`config.mk`:
```
export PLATFORM = ihp-sg13g2
export DESIGN_NAME = say_arbiter
export DESIGN_NICKNAME = d
export VERILOG_FILES = /design/src/rtl/say_arbiter.sv
export SDC_FILE = /design/constraint.sdc
export NUM_CORES = 1
export LEC_CHECK = 0
export ABC_AREA = 1
export BUFFER_PORTS_ARGS = -buffer_cell sg13g2_buf_2
export CORE_MARGIN = 18
export CORE_UTILIZATION = 43
export CTS_CLUSTER_SIZE = 5
export DETAILED_ROUTE_END_ITERATION = 12
export PLACE_DENSITY_LB_ADDON = 0.3
export SLEW_MARGIN = 20
export SYNTH_ARGS = -nofsm -noshare
export SYNTH_HDL_FRONTEND = slang
export SYNTH_SLANG_ARGS = --single-unit
```
`constraint.sdc`:
```
create_clock -name CLK -period 1.8 [get_ports CLK]
set_clock_uncertainty 0.2 [all_clocks]
set_input_delay 0.36 -clock CLK [delete_from_list [all_inputs] [get_ports CLK]]
set_output_delay 0.36 -clock CLK [all_outputs]
set_load 0.03 [all_outputs]
```
`src/rtl/say_arbiter.sv`:
```
`default_nettype none
// ============================================================================
// Module      : say_arbiter
// Description : Four-way round-robin arbiter that feeds a one-entry output
//               buffer toward a shared say channel. A requester can be
//               granted in the same cycle that the buffered transaction
//               drains, so the channel sustains one transaction per cycle.
//               Optional per-requester grant counters and a transfer
//               counter are built only when SAY_ARBITER_STATS_EN is defined.
// Revision    : 1.0 - initial release
// ============================================================================
module say_arbiter #(
  parameter int V_WIDTH   = 32,
  parameter int SEQ_WIDTH = 8
) (
  input  logic                 CLK,
  input  logic                 nRST,

  input  logic                 say0__ENA,
  input  logic [V_WIDTH-1:0]   say0_v,
  input  logic [SEQ_WIDTH-1:0] say0_seqno,
  output logic                 say0__RDY,

  input  logic                 say1__ENA,
  input  logic [V_WIDTH-1:0]   say1_v,
  input  logic [SEQ_WIDTH-1:0] say1_seqno,
  output logic                 say1__RDY,

  input  logic                 say2__ENA,
  input  logic [V_WIDTH-1:0]   say2_v,
  input  logic [SEQ_WIDTH-1:0] say2_seqno,
  output logic                 say2__RDY,

  input  logic                 say3__ENA,
  input  logic [V_WIDTH-1:0]   say3_v,
  input  logic [SEQ_WIDTH-1:0] say3_seqno,
  output logic                 say3__RDY,

  output logic                 out_say__ENA,
  output logic [V_WIDTH-1:0]   out_say_v,
  output logic [SEQ_WIDTH-1:0] out_say_seqno,
  output logic [1:0]           out_say_src,
  input  logic                 out_say__RDY,

  output logic [7:0]           stat0,
  output logic [7:0]           stat1,
  output logic [7:0]           stat2,
  output logic [7:0]           stat3,
  output logic [31:0]          statTotal
);

  localparam logic [0:0] ST_EMPTY = 1'b0;
  localparam logic [0:0] ST_FULL  = 1'b1;

  logic [0:0]           r_state;
  logic [1:0]           r_ptr;
  logic [V_WIDTH-1:0]   r_v;
  logic [SEQ_WIDTH-1:0] r_seqno;
  logic [1:0]           r_src;

  logic [3:0]           w_req;
  logic [V_WIDTH-1:0]   w_v_in   [4];
  logic [SEQ_WIDTH-1:0] w_seq_in [4];
  logic                 w_drain;
  logic                 w_open;
  logic                 w_any_grant;
  logic [1:0]           w_gidx;
  logic [3:0]           w_grant;

  assign w_req       = {say3__ENA, say2__ENA, say1__ENA, say0__ENA};
  assign w_v_in[0]   = say0_v;
  assign w_v_in[1]   = say1_v;
  assign w_v_in[2]   = say2_v;
  assign w_v_in[3]   = say3_v;
  assign w_seq_in[0] = say0_seqno;
  assign w_seq_in[1] = say1_seqno;
  assign w_seq_in[2] = say2_seqno;
  assign w_seq_in[3] = say3_seqno;

  // A drain frees the buffer in the same cycle, so a new grant can refill it.
  assign w_drain = (r_state == ST_FULL) && out_say__RDY;
  assign w_open  = (r_state == ST_EMPTY) || w_drain;

  // Round-robin search from r_ptr; the loop runs high-to-low so the nearest
  // requester after the pointer is the last (winning) assignment. Reset gates
  // grants so no requester sees RDY while nRST is low.
  always_comb begin
    w_gidx      = 2'd0;
    w_any_grant = 1'b0;
    w_grant     = 4'b0000;
    if (nRST && w_open && (|w_req)) begin
      w_any_grant = 1'b1;
      for (int k = 3; k >= 0; k--) begin
        if (w_req[r_ptr + 2'(k)]) begin
          w_gidx = r_ptr + 2'(k);
        end
      end
      w_grant = 4'b0001 << w_gidx;
    end
  end

  assign say0__RDY = w_grant[0];
  assign say1__RDY = w_grant[1];
  assign say2__RDY = w_grant[2];
  assign say3__RDY = w_grant[3];

  // Buffer state, round-robin pointer and payload capture.
  always_ff @(posedge CLK or negedge nRST) begin
    if (!nRST) begin
      r_state <= ST_EMPTY;
      r_ptr   <= 2'd0;
      r_v     <= '0;
      r_seqno <= '0;
      r_src   <= 2'd0;
    end else begin
      if (w_any_grant) begin
        r_state <= ST_FULL;
        r_v     <= w_v_in[w_gidx];
        r_seqno <= w_seq_in[w_gidx];
        r_src   <= w_gidx;
        r_ptr   <= w_gidx + 2'd1;
      end else if (w_drain) begin
        // Payload is intentionally left as-is; only validity drops.
        r_state <= ST_EMPTY;
      end
    end
  end

  assign out_say__ENA  = (r_state == ST_FULL);
  assign out_say_v     = r_v;
  assign out_say_seqno = r_seqno;
  assign out_say_src   = r_src;

`ifdef SAY_ARBITER_STATS_EN
  logic [7:0]  r_stat [4];
  logic [31:0] r_total;

  // Grant counters per requester and a completed-transfer counter; both wrap.
  always_ff @(posedge CLK or negedge nRST) begin
    if (!nRST) begin
      for (int i = 0; i < 4; i++) begin
        r_stat[i] <= 8'd0;
      end
      r_total <= 32'd0;
    end else begin
      if (w_any_grant) begin
        r_stat[w_gidx] <= r_stat[w_gidx] + 8'd1;
      end
      if (w_drain) begin
        r_total <= r_total + 32'd1;
      end
    end
  end

  assign stat0     = r_stat[0];
  assign stat1     = r_stat[1];
  assign stat2     = r_stat[2];
  assign stat3     = r_stat[3];
  assign statTotal = r_total;
`else
  assign stat0     = 8'd0;
  assign stat1     = 8'd0;
  assign stat2     = 8'd0;
  assign stat3     = 8'd0;
  assign statTotal = 32'd0;
`endif

endmodule
`default_nettype wire

```
After elaboration in Yosys (flattened, before gate mapping)
Index checks and enable logic that the tools add are counted.
{"block": "op_classes", "addsub": 4, "order_cmp": 5, "shift": 1, "muxes": 24, "bitwise": 2, "n_reduce_logical": 6}
{"op": "$bmux 32 s2", "count": 1}
{"op": "$mux 32", "count": 2}
{"op": "$bmux 8 s2", "count": 1}
{"op": "$mux 8", "count": 2}
{"op": "$lt 2x3->1 const B", "count": 4}
{"op": "$mux 2", "count": 6}
{"op": "$bmux 1 s2", "count": 4}
{"op": "$mux 1", "count": 7}
{"op": "$add 2x1->2 const B", "count": 2}
{"op": "$add 2x2->2 const B", "count": 2}
{"op": "$mux 4", "count": 1}
{"op": "$reduce_or 4->1", "count": 1}
{"op": "$shl 1x2->4 const A", "count": 1}
{"op": "$ge 3x3->1 const B", "count": 1}
{"op": "$logic_and 1x1->1", "count": 3}
{"op": "$not 2->3", "count": 1}
{"op": "$reduce_bool 2->1", "count": 1}
{"op": "$logic_or 1x1->1", "count": 1}
{"op": "$not 1->1", "count": 1}
{"block": "totals", "regBits": 45, "inputBits": 167, "out_inout_bits": 111, "elab_cells": 47}

Logic depth before layout (Yosys ltp)
Gate-level depths: netlist (run 1).
{"block": "logic_depth", "ltp_word": 13, "mapped_depth": 15, "ltp_nobuf": 13}

Worst setup path after synthesis (run 1)
OpenSTA, ideal clock, no wires.
{"block": "synth_timing", "kind": "input to output", "from": "input port say3__ENA", "to": "output port say0__RDY", "arrival_time_ns": 1.223, "required_ns": 1.240, "slack_ns": 0.017, "path_stages": 12, "path_buffers": 1, "path_cell_list": "inv_1 -> nand2_1 -> nand2_2 -> nor2_2 -> nor2_1 -> nand2_1 -> nand2_1 -> nand2_1 -> inv_1 -> nand2_2 -> buf_1 -> nor2_1"}
{"block": "synth_between", "elab_chain_cells": 9, "elab_cells_between_ends": 17, "classes_between": "1 x shift; 14 x mux; 2 x reduce/logical"}
{"element": "start: declaration", "line_no": "34", "text": "input logic say3__ENA,"}
{"element": "$bmux 1 s2", "line_no": "94", "text": "if (w_req[r_ptr + 2'(k)]) begin"}
{"element": "$mux 1 (implied by the code)", "line_no": "94"}
{"element": "$mux 2 (4 in series)", "line_no": "94"}
{"element": "$mux 2", "line_no": "91", "text": "if (nRST && w_open && (|w_req)) begin"}
{"element": "$shl 1x2->4", "line_no": "98", "text": "w_grant = 4'b0001 << w_gidx;"}
{"element": "$mux 4 (*)", "line_no": "91"}
{"element": "end: declaration", "line_no": "22", "text": "output logic say0__RDY,"}
Every way passes the cells marked *; elsewhere a longest branch is shown, timed or not. The select of a mux whose other input is x is not followed.

Worst setup path in the final report (run 1)
{"block": "layout_timing", "from": "register r_ptr[0]", "to": "output port say1__RDY"}
{"block": "layout_between", "elab_chain_cells": 10, "elab_cells_between_ends": 18, "classes_between": "3 x add/sub; 1 x shift; 14 x mux"}
{"element": "start: declaration", "line_no": "56", "text": "logic [1:0] r_ptr;"}
{"element": "start signal: assignment", "line_no": "121", "text": "r_ptr <= w_gidx + 2'd1;"}
{"element": "$add 2x2->2", "line_no": "94, 95"}
{"element": "$bmux 1 s2", "line_no": "94"}
{"element": "$mux 1 (implied by the code)", "line_no": "94"}
{"element": "$mux 2 (3 in series)", "line_no": "94"}
{"element": "$mux 2 (*)", "line_no": "94"}
{"element": "$mux 2 (*)", "line_no": "91"}
{"element": "$shl 1x2->4 (*)", "line_no": "98"}
{"element": "$mux 4 (*)", "line_no": "91"}
{"element": "end: declaration", "line_no": "27", "text": "output logic say1__RDY,"}
Marks and branches as above.

==> results of run 1 <==
## flip-flops by register name (all words and copies together) (netlist names)
signal,flops
out_say__ENA,1
out_say_seqno,8
out_say_src,2
out_say_v,32
r_ptr,2
## path summary, 6_finish.rpt
check                              endpoint  slack, ps  depth (start not counted)
hold / removal               out_say_src[0]        110                          1
hold reg to reg              out_say_src[0]        110                          1
max in group asynchronous  out_say_seqno[4]        320                          5
setup reg to reg              out_say_v[15]          0                         16
setup / recovery                  say1__RDY        -50                         12
min in group asynchronous     out_say_v[29]        260                          2
## worst max-delay path, stage by stage (launching register included)
cell      delay, ps
dfrbpq_2        210
buf_8            90
nand2_1          80
nand2_1          50
nand2_1          70
nand2_1          50
nand2_1          60
nand2_2          50
nand2_2          60
inv_2            40
nand2_2          90
nor2_2          100
buf_8           100
## routing by layer
metal | vias up | GRT usage
Metal1 | 2011 | -
Metal2 | 1783 | 0.285
Metal3 | 155 | 0.179
Metal4 | 0 | 0.00195
Metal5 | - | 0
## metrics by stage
step                setup TNS [ps]  instance area, um2  cells  hold WS, ps  total power [mW]
floorplan                        0                6320    515          172              4.15
global placement             -1080                8040    713         96.5              4.99
detailed placement           -3390                8050    714          102              5.07
CTS                          -46.8                8360    736          106              5.66
global route                 -3330                8850    746         91.6              6.57
finish                        -168                8850    746          113              6.19
## what timing repair did
action,4_1_cts,5_1_grt
pin swaps,6,25
resized for setup,19,61
setup buffers,10,11
hold buffers,0,0
gates cloned,0,0
endpoints found under the setup margin,11,44
## cell usage in the layout (no fill, tap or decap), types with 4 or more instances in the layout
master / Yosys / layout
a21oi_1: 45 / 41
a21oi_2: 0 / 4
a22oi_1: 38 / 38
buf_1: 75 / 48
buf_16: 4 / 4
buf_2: 3 / 223
buf_4: 1 / 19
buf_8: 7 / 24
dfrbpq_1: 45 / 43
inv_1: 46 / 48
nand2_1: 57 / 53
nand2_2: 13 / 17
nand3_1: 48 / 48
nor2_1: 12 / 10
nor2_2: 3 / 5
o21ai_1: 39 / 39
tielo: 1 / 64
## where the power goes
part,switching [mW],internal (mW)
clock,0.238,0.189
sequential,0.178,2.03
combinational,1.96,1.59
total,2.37,3.81
## final cells by class
cell class                 count  area [um2]
clock buffer                   9         131
clock inverter                 3        16.3
fill                         704        4330
inverter                      49         296
multi-input combinational    267        2470
sequential                    45        2210
tie                           64         464
timing repair buffer         309        3260
## cell families (layout without fill, tap and decap cells)
logic type      after synthesis  after routing  share of synthesized area
buf+inv                     139            370                      0.209
simple gates                140            140                      0.202
flops                        45             45                      0.376
xor+xnor                      2              2                    0.00495
other cells                   1             64                    0.00124
compound gates              125            125                      0.207
==> run metrics, run 1 <==
Max Cap Viol 0; startpoint types flip-flop; WL Metal2 10.5 mm; Vias/cell 5.29; Die Area ~23,000 um2; TritonCTS clock tree built; post-synthesis sequential area ratio 0.376; Worst slew margin 0.898; vias in the first global route 4,060; Commonest cells post-synth 75 x buf_1, 57 x nand2_1, 48 x nand3_1; clk sinks between 40 and 50; Hold Crit Start out_say_src[0]; LEAKAGE 339 nW; FMAX 541 MHz; DR WL Metal4 about 930 um; GRT overflow 0; Mapped Area 5860 um2; min cycle time layout 1850 ps; final worst-path cycle share 1.03; Place WS -163 ps; DR top layer Metal4; initial antenna violation count 0; first-pass GRT wire length ~29 mm; Final #Nets 912; PwrDens around 700 nW/um2; Final Util 0.672; Ports between 200 and 300; Avg Inst Size Synth 13.0 um2; routed len/inst roughly 27 um; Clock Path Buffers 2; Num CTS Buffers 9; length of routed Metal3 wiring approximately 9.0 mm; outcome finished with violations; Port-buffer cells 213; WP data arrival 1290 ps; first drt pass iteration count 4; via count 3,949; worst-path maximum fanout 8; synth unique cells 26; share of cells above drive strength 1 0.406; Clock Latency Late Sink 230 ps; gpl congestion 0.619; Worst Tran Pin Value 255 ps; Critical Path RT about 1200 ps; failing checks setup timing; post-synthesis cell count ~450; Critical Path Source r_ptr[0]; share of the synthesized area in the top cell type 0.376; Final setup violation count 4; RSZ-0062 raised after global routing true; initial drt markers roughly 270; slack of the critical path -49.9 ps; Yosys warning count 1; Tap Count 0; antenna-violating nets left 0; Die Span X 153 um; initial core utilization 0.445; synth top area cells dfrbpq_1 38%, buf_1 9.3%, nand3_1 7.4%, nand2_1 7.1%, a22oi_1 7.0%; Max Slew Vio Count 0; Post-Route WL 20.4 mm; final hold vios 0; Setup Crit Path Kind flip-flop to primary output; number of diodes 0; clock-pin slew on the worst setup and hold paths around 50 ps; Die Y 153 um; largest net degree at the start of global routing 9; Rows 30; total track usage 0.113; Core ar. 13,200 um2; min-delay worst type flip-flop to flip-flop; count leader, synth buf_1; Layout area overhead 50.9%; Synth Flop Type dfrbpq_1; Synth area leader dfrbpq_1; Seq cells post-synth 45; H-tree depth 3; worst r2r src r_ptr[0]; Root Buffer buf_4; drt drc 0; dpl hpwl 16.9 mm; pins over their fanout limit 0; crit end category primary output; peak supply drop 12.0 mV
No activity file was read; power rests on OpenSTA's default activity.
==> inputs of run 2 (changes only) <==
Settings changed: PLACE_DENSITY set to 0.83, PLACE_DENSITY_LB_ADDON 0.3 to not set.
==> run 2 against run 1 <==
  * Highest routed layer unchanged
  * Critical endpoint is now say2__RDY
  * Critical path depth rose by 1
  * Worst setup slack got worse by 110 ps
  * Sequential share of layout area fell by 0.077 points
  * Sequential power barely moved
  * Hold slack improved by 1.1 ps
  * First-iteration DRC count fell by 2.6%
  * Global-route usage rose by 0.14 points
  * The flow still finishes with violations (setup timing)
  * Largest cell class unchanged
  * Fmax fell by 5.6%
==> run metrics, run 2 (same netlist as run 1, synthesis figures left out) <==
Worst Tran Pin Value 247 ps; Die Area approximately 23,000 um2; Max Slew Vio Count 0; initial antenna violation count 0; number of diodes 0; Sw Pwr 2.50 mW; Seq pwr share 0.339; Worst slew margin 0.901; Logic pwr share 0.594; failing checks setup timing; min-delay worst type input pin to flip-flop; gpl congestion 0.614; FMAX 510 MHz; share of cells above drive strength 1 0.429; net switching share of the total power 0.384; Die Y 153 um; CP max stage cell dfrbpq_2; first drt pass iteration count 4; largest net degree at the start of global routing 9; RSZ-0062 raised after global routing true; Setup Crit Path Kind flip-flop to primary output; peak supply drop 9.79 mV; startpoint types flip-flop; Clock Path Buffers 2; Final Util 0.674; Place WS -134 ps; final hold vios 0; most common cell after layout, fill and taps aside buf_2; initial core utilization 0.445; worst-path maximum fanout 6; Num CTS Buffers 9; Port-buffer cells 213; LEAKAGE about 350 nW; Ports 278; internal power 4.02 mW; length of routed Metal3 wiring 8.92 mm; number of flip-flops in the largest register 32; total track usage 0.115; PwrDens 735 nW/um2; Critical Path RT around 1200 ps; vias in the first global route roughly 4,000; Vias/cell 5.53; Die Span X 153 um; clk sinks 45; Root Buffer buf_4; Post-DP Area 7920 um2; clock-pin slew on the worst setup and hold paths around 50 ps; drt drc 0; WL Metal2 about 11 mm; Layout area overhead 51.4%; TritonCTS clock tree built; min cycle time layout 1960 ps; most frequent cells in the layout 221 x buf_2, 64 x tielo, 51 x nand2_1, 48 x nand3_1, 48 x inv_1; Worst R2R Path Depth 16; pins over their fanout limit 0; setup TNS -2670 ps; Core ar. 13,200 um2; H-tree depth 3; dpl hpwl 17.3 mm; Rows 30; worst r2r src r_ptr[0]; instance count on the critical path 13; Register-to-Register Setup Slack -100 ps; slack of the critical path -160 ps; via count 4,034; Tap Count 0; first-pass GRT wire length approximately 30 mm; Critical Path Source r_ptr[0]; Crit path buffers/inverters 4; GRT overflow 0; post-layout instance area 8870 um2; CP endpoint say2__RDY; R2R Path End out_say_v[0]; critical path's largest stage delay 230 ps; antenna-violating nets left 0; outcome finished with violations; delay-heaviest family, CP simple AND/OR/NAND/NOR gates; Clock Latency Late Sink between 200 and 250 ps; final worst-path cycle share 1.09; Post-Route WL about 21 mm; crit end category primary output; CP cell instances buf_8 > inv_8 > nand2_2 > nand2_2 > nor2_2 > buf_1 > nor2_2 > nand2_2 > nand2_2 > nand2_2 > nand2_2 > nor2_2 > buf_8; Clk pwr share 0.067; Final #Nets 896; DR WL Metal4 between 1 and 1.5 mm; Crit path top cell by count nand2_2; Final setup violation count 45; initial drt markers about 260; Max Cap Viol 0; routed len/inst 29.2 um; WP data arrival roughly 1400 ps
[run 2: changes by cell type in the layout (fill, tap and decap cells not counted)]
cell / delta
buf_1: -14
a21oi_2: +9
buf_2: -2
nor2_2: +1
buf_16: +4
nor2_1: -1
buf_8: -4
a21oi_1: -9
nand2_1: -2
nand2_2: +2
[run 2: cell type report]
class / count / area [um2]
clock inverter: 3 / 16.3
clock buffer: 9 / 131
tie: 64 / 464
inverter: 49 / 296
sequential: 45 / 2210
fill: 646 / 4300
multi-input combinational: 267 / 2530
timing repair buffer: 293 / 3230
[run 2: worst register-to-register path, stage delays in order, from the launching register on]
cell	delay [ps]
dfrbpq_2	230
buf_8	100
xnor2_1	110
nor2_2	70
buf_1	80
nor2_2	60
nand2_2	100
nand2_2	60
nand2_2	60
nand2_2	70
buf_1	80
buf_2	90
nand2_2	120
buf_8	120
nand2b_1	40
nand3_1	100
a21oi_1	90
[run 2: layer usage]
layer,up-vias,share of wire,global-route usage
Metal1,1974,-,-
Metal2,1868,0.52,0.297
Metal3,192,0.42,0.173
Metal4,0,0.059,0.00508
Metal5,-,0,0
[run 2: metrics by stage]
| stage | hold slack [ps] | power [mW] | instances |
|---|---|---|---|
| 6_report | 114 | 6.53 | 730 |
| 5_1_grt | 89.8 | 6.86 | 730 |
| 4_1_cts | 104 | 5.65 | 722 |
| 3_5_place_dp | 101 | 5.06 | 699 |
| 3_3_place_gp | 97.9 | 4.96 | 699 |
| 2_1_floorplan | 172 | 4.15 | 515 |
[run 2: power groups by stage]
stage          combinational [mW]  sequential [mW]  clock (mW)
3_3_place_gp                 2.76             2.20           0
5_1_grt                      4.13             2.24       0.487
6_report                     3.87             2.21       0.438
4_1_cts                      3.00             2.21       0.443
2_1_floorplan                1.57             2.58           0
3_5_place_dp                 2.84             2.22           0
[run 2: worst min path at each step]
stage | from | endpoint | slack (ps) | cells after the start
2_1_floorplan | out_say_v[0] | out_say_v[0] | 170 | 2
3_5_place_dp | out_say_src[0] | out_say_src[0] | 100 | 1
5_1_grt | say2_v[11] | out_say_v[11] | 90 | 3
3_3_place_gp | out_say_src[0] | out_say_src[0] | 100 | 1
4_1_cts | say3_v[10] | out_say_v[10] | 100 | 3
6_report | say2_v[16] | out_say_v[16] | 110 | 3
[run 2: timing repair]
item | in CTS | in global routing
gates cloned | 0 | 0
gates resized for setup | 18 | 80
endpoints found under the setup margin | 20 | 44
hold buffers | 0 | 0
pin swaps | 8 | 23
setup buffers | 11 | 9
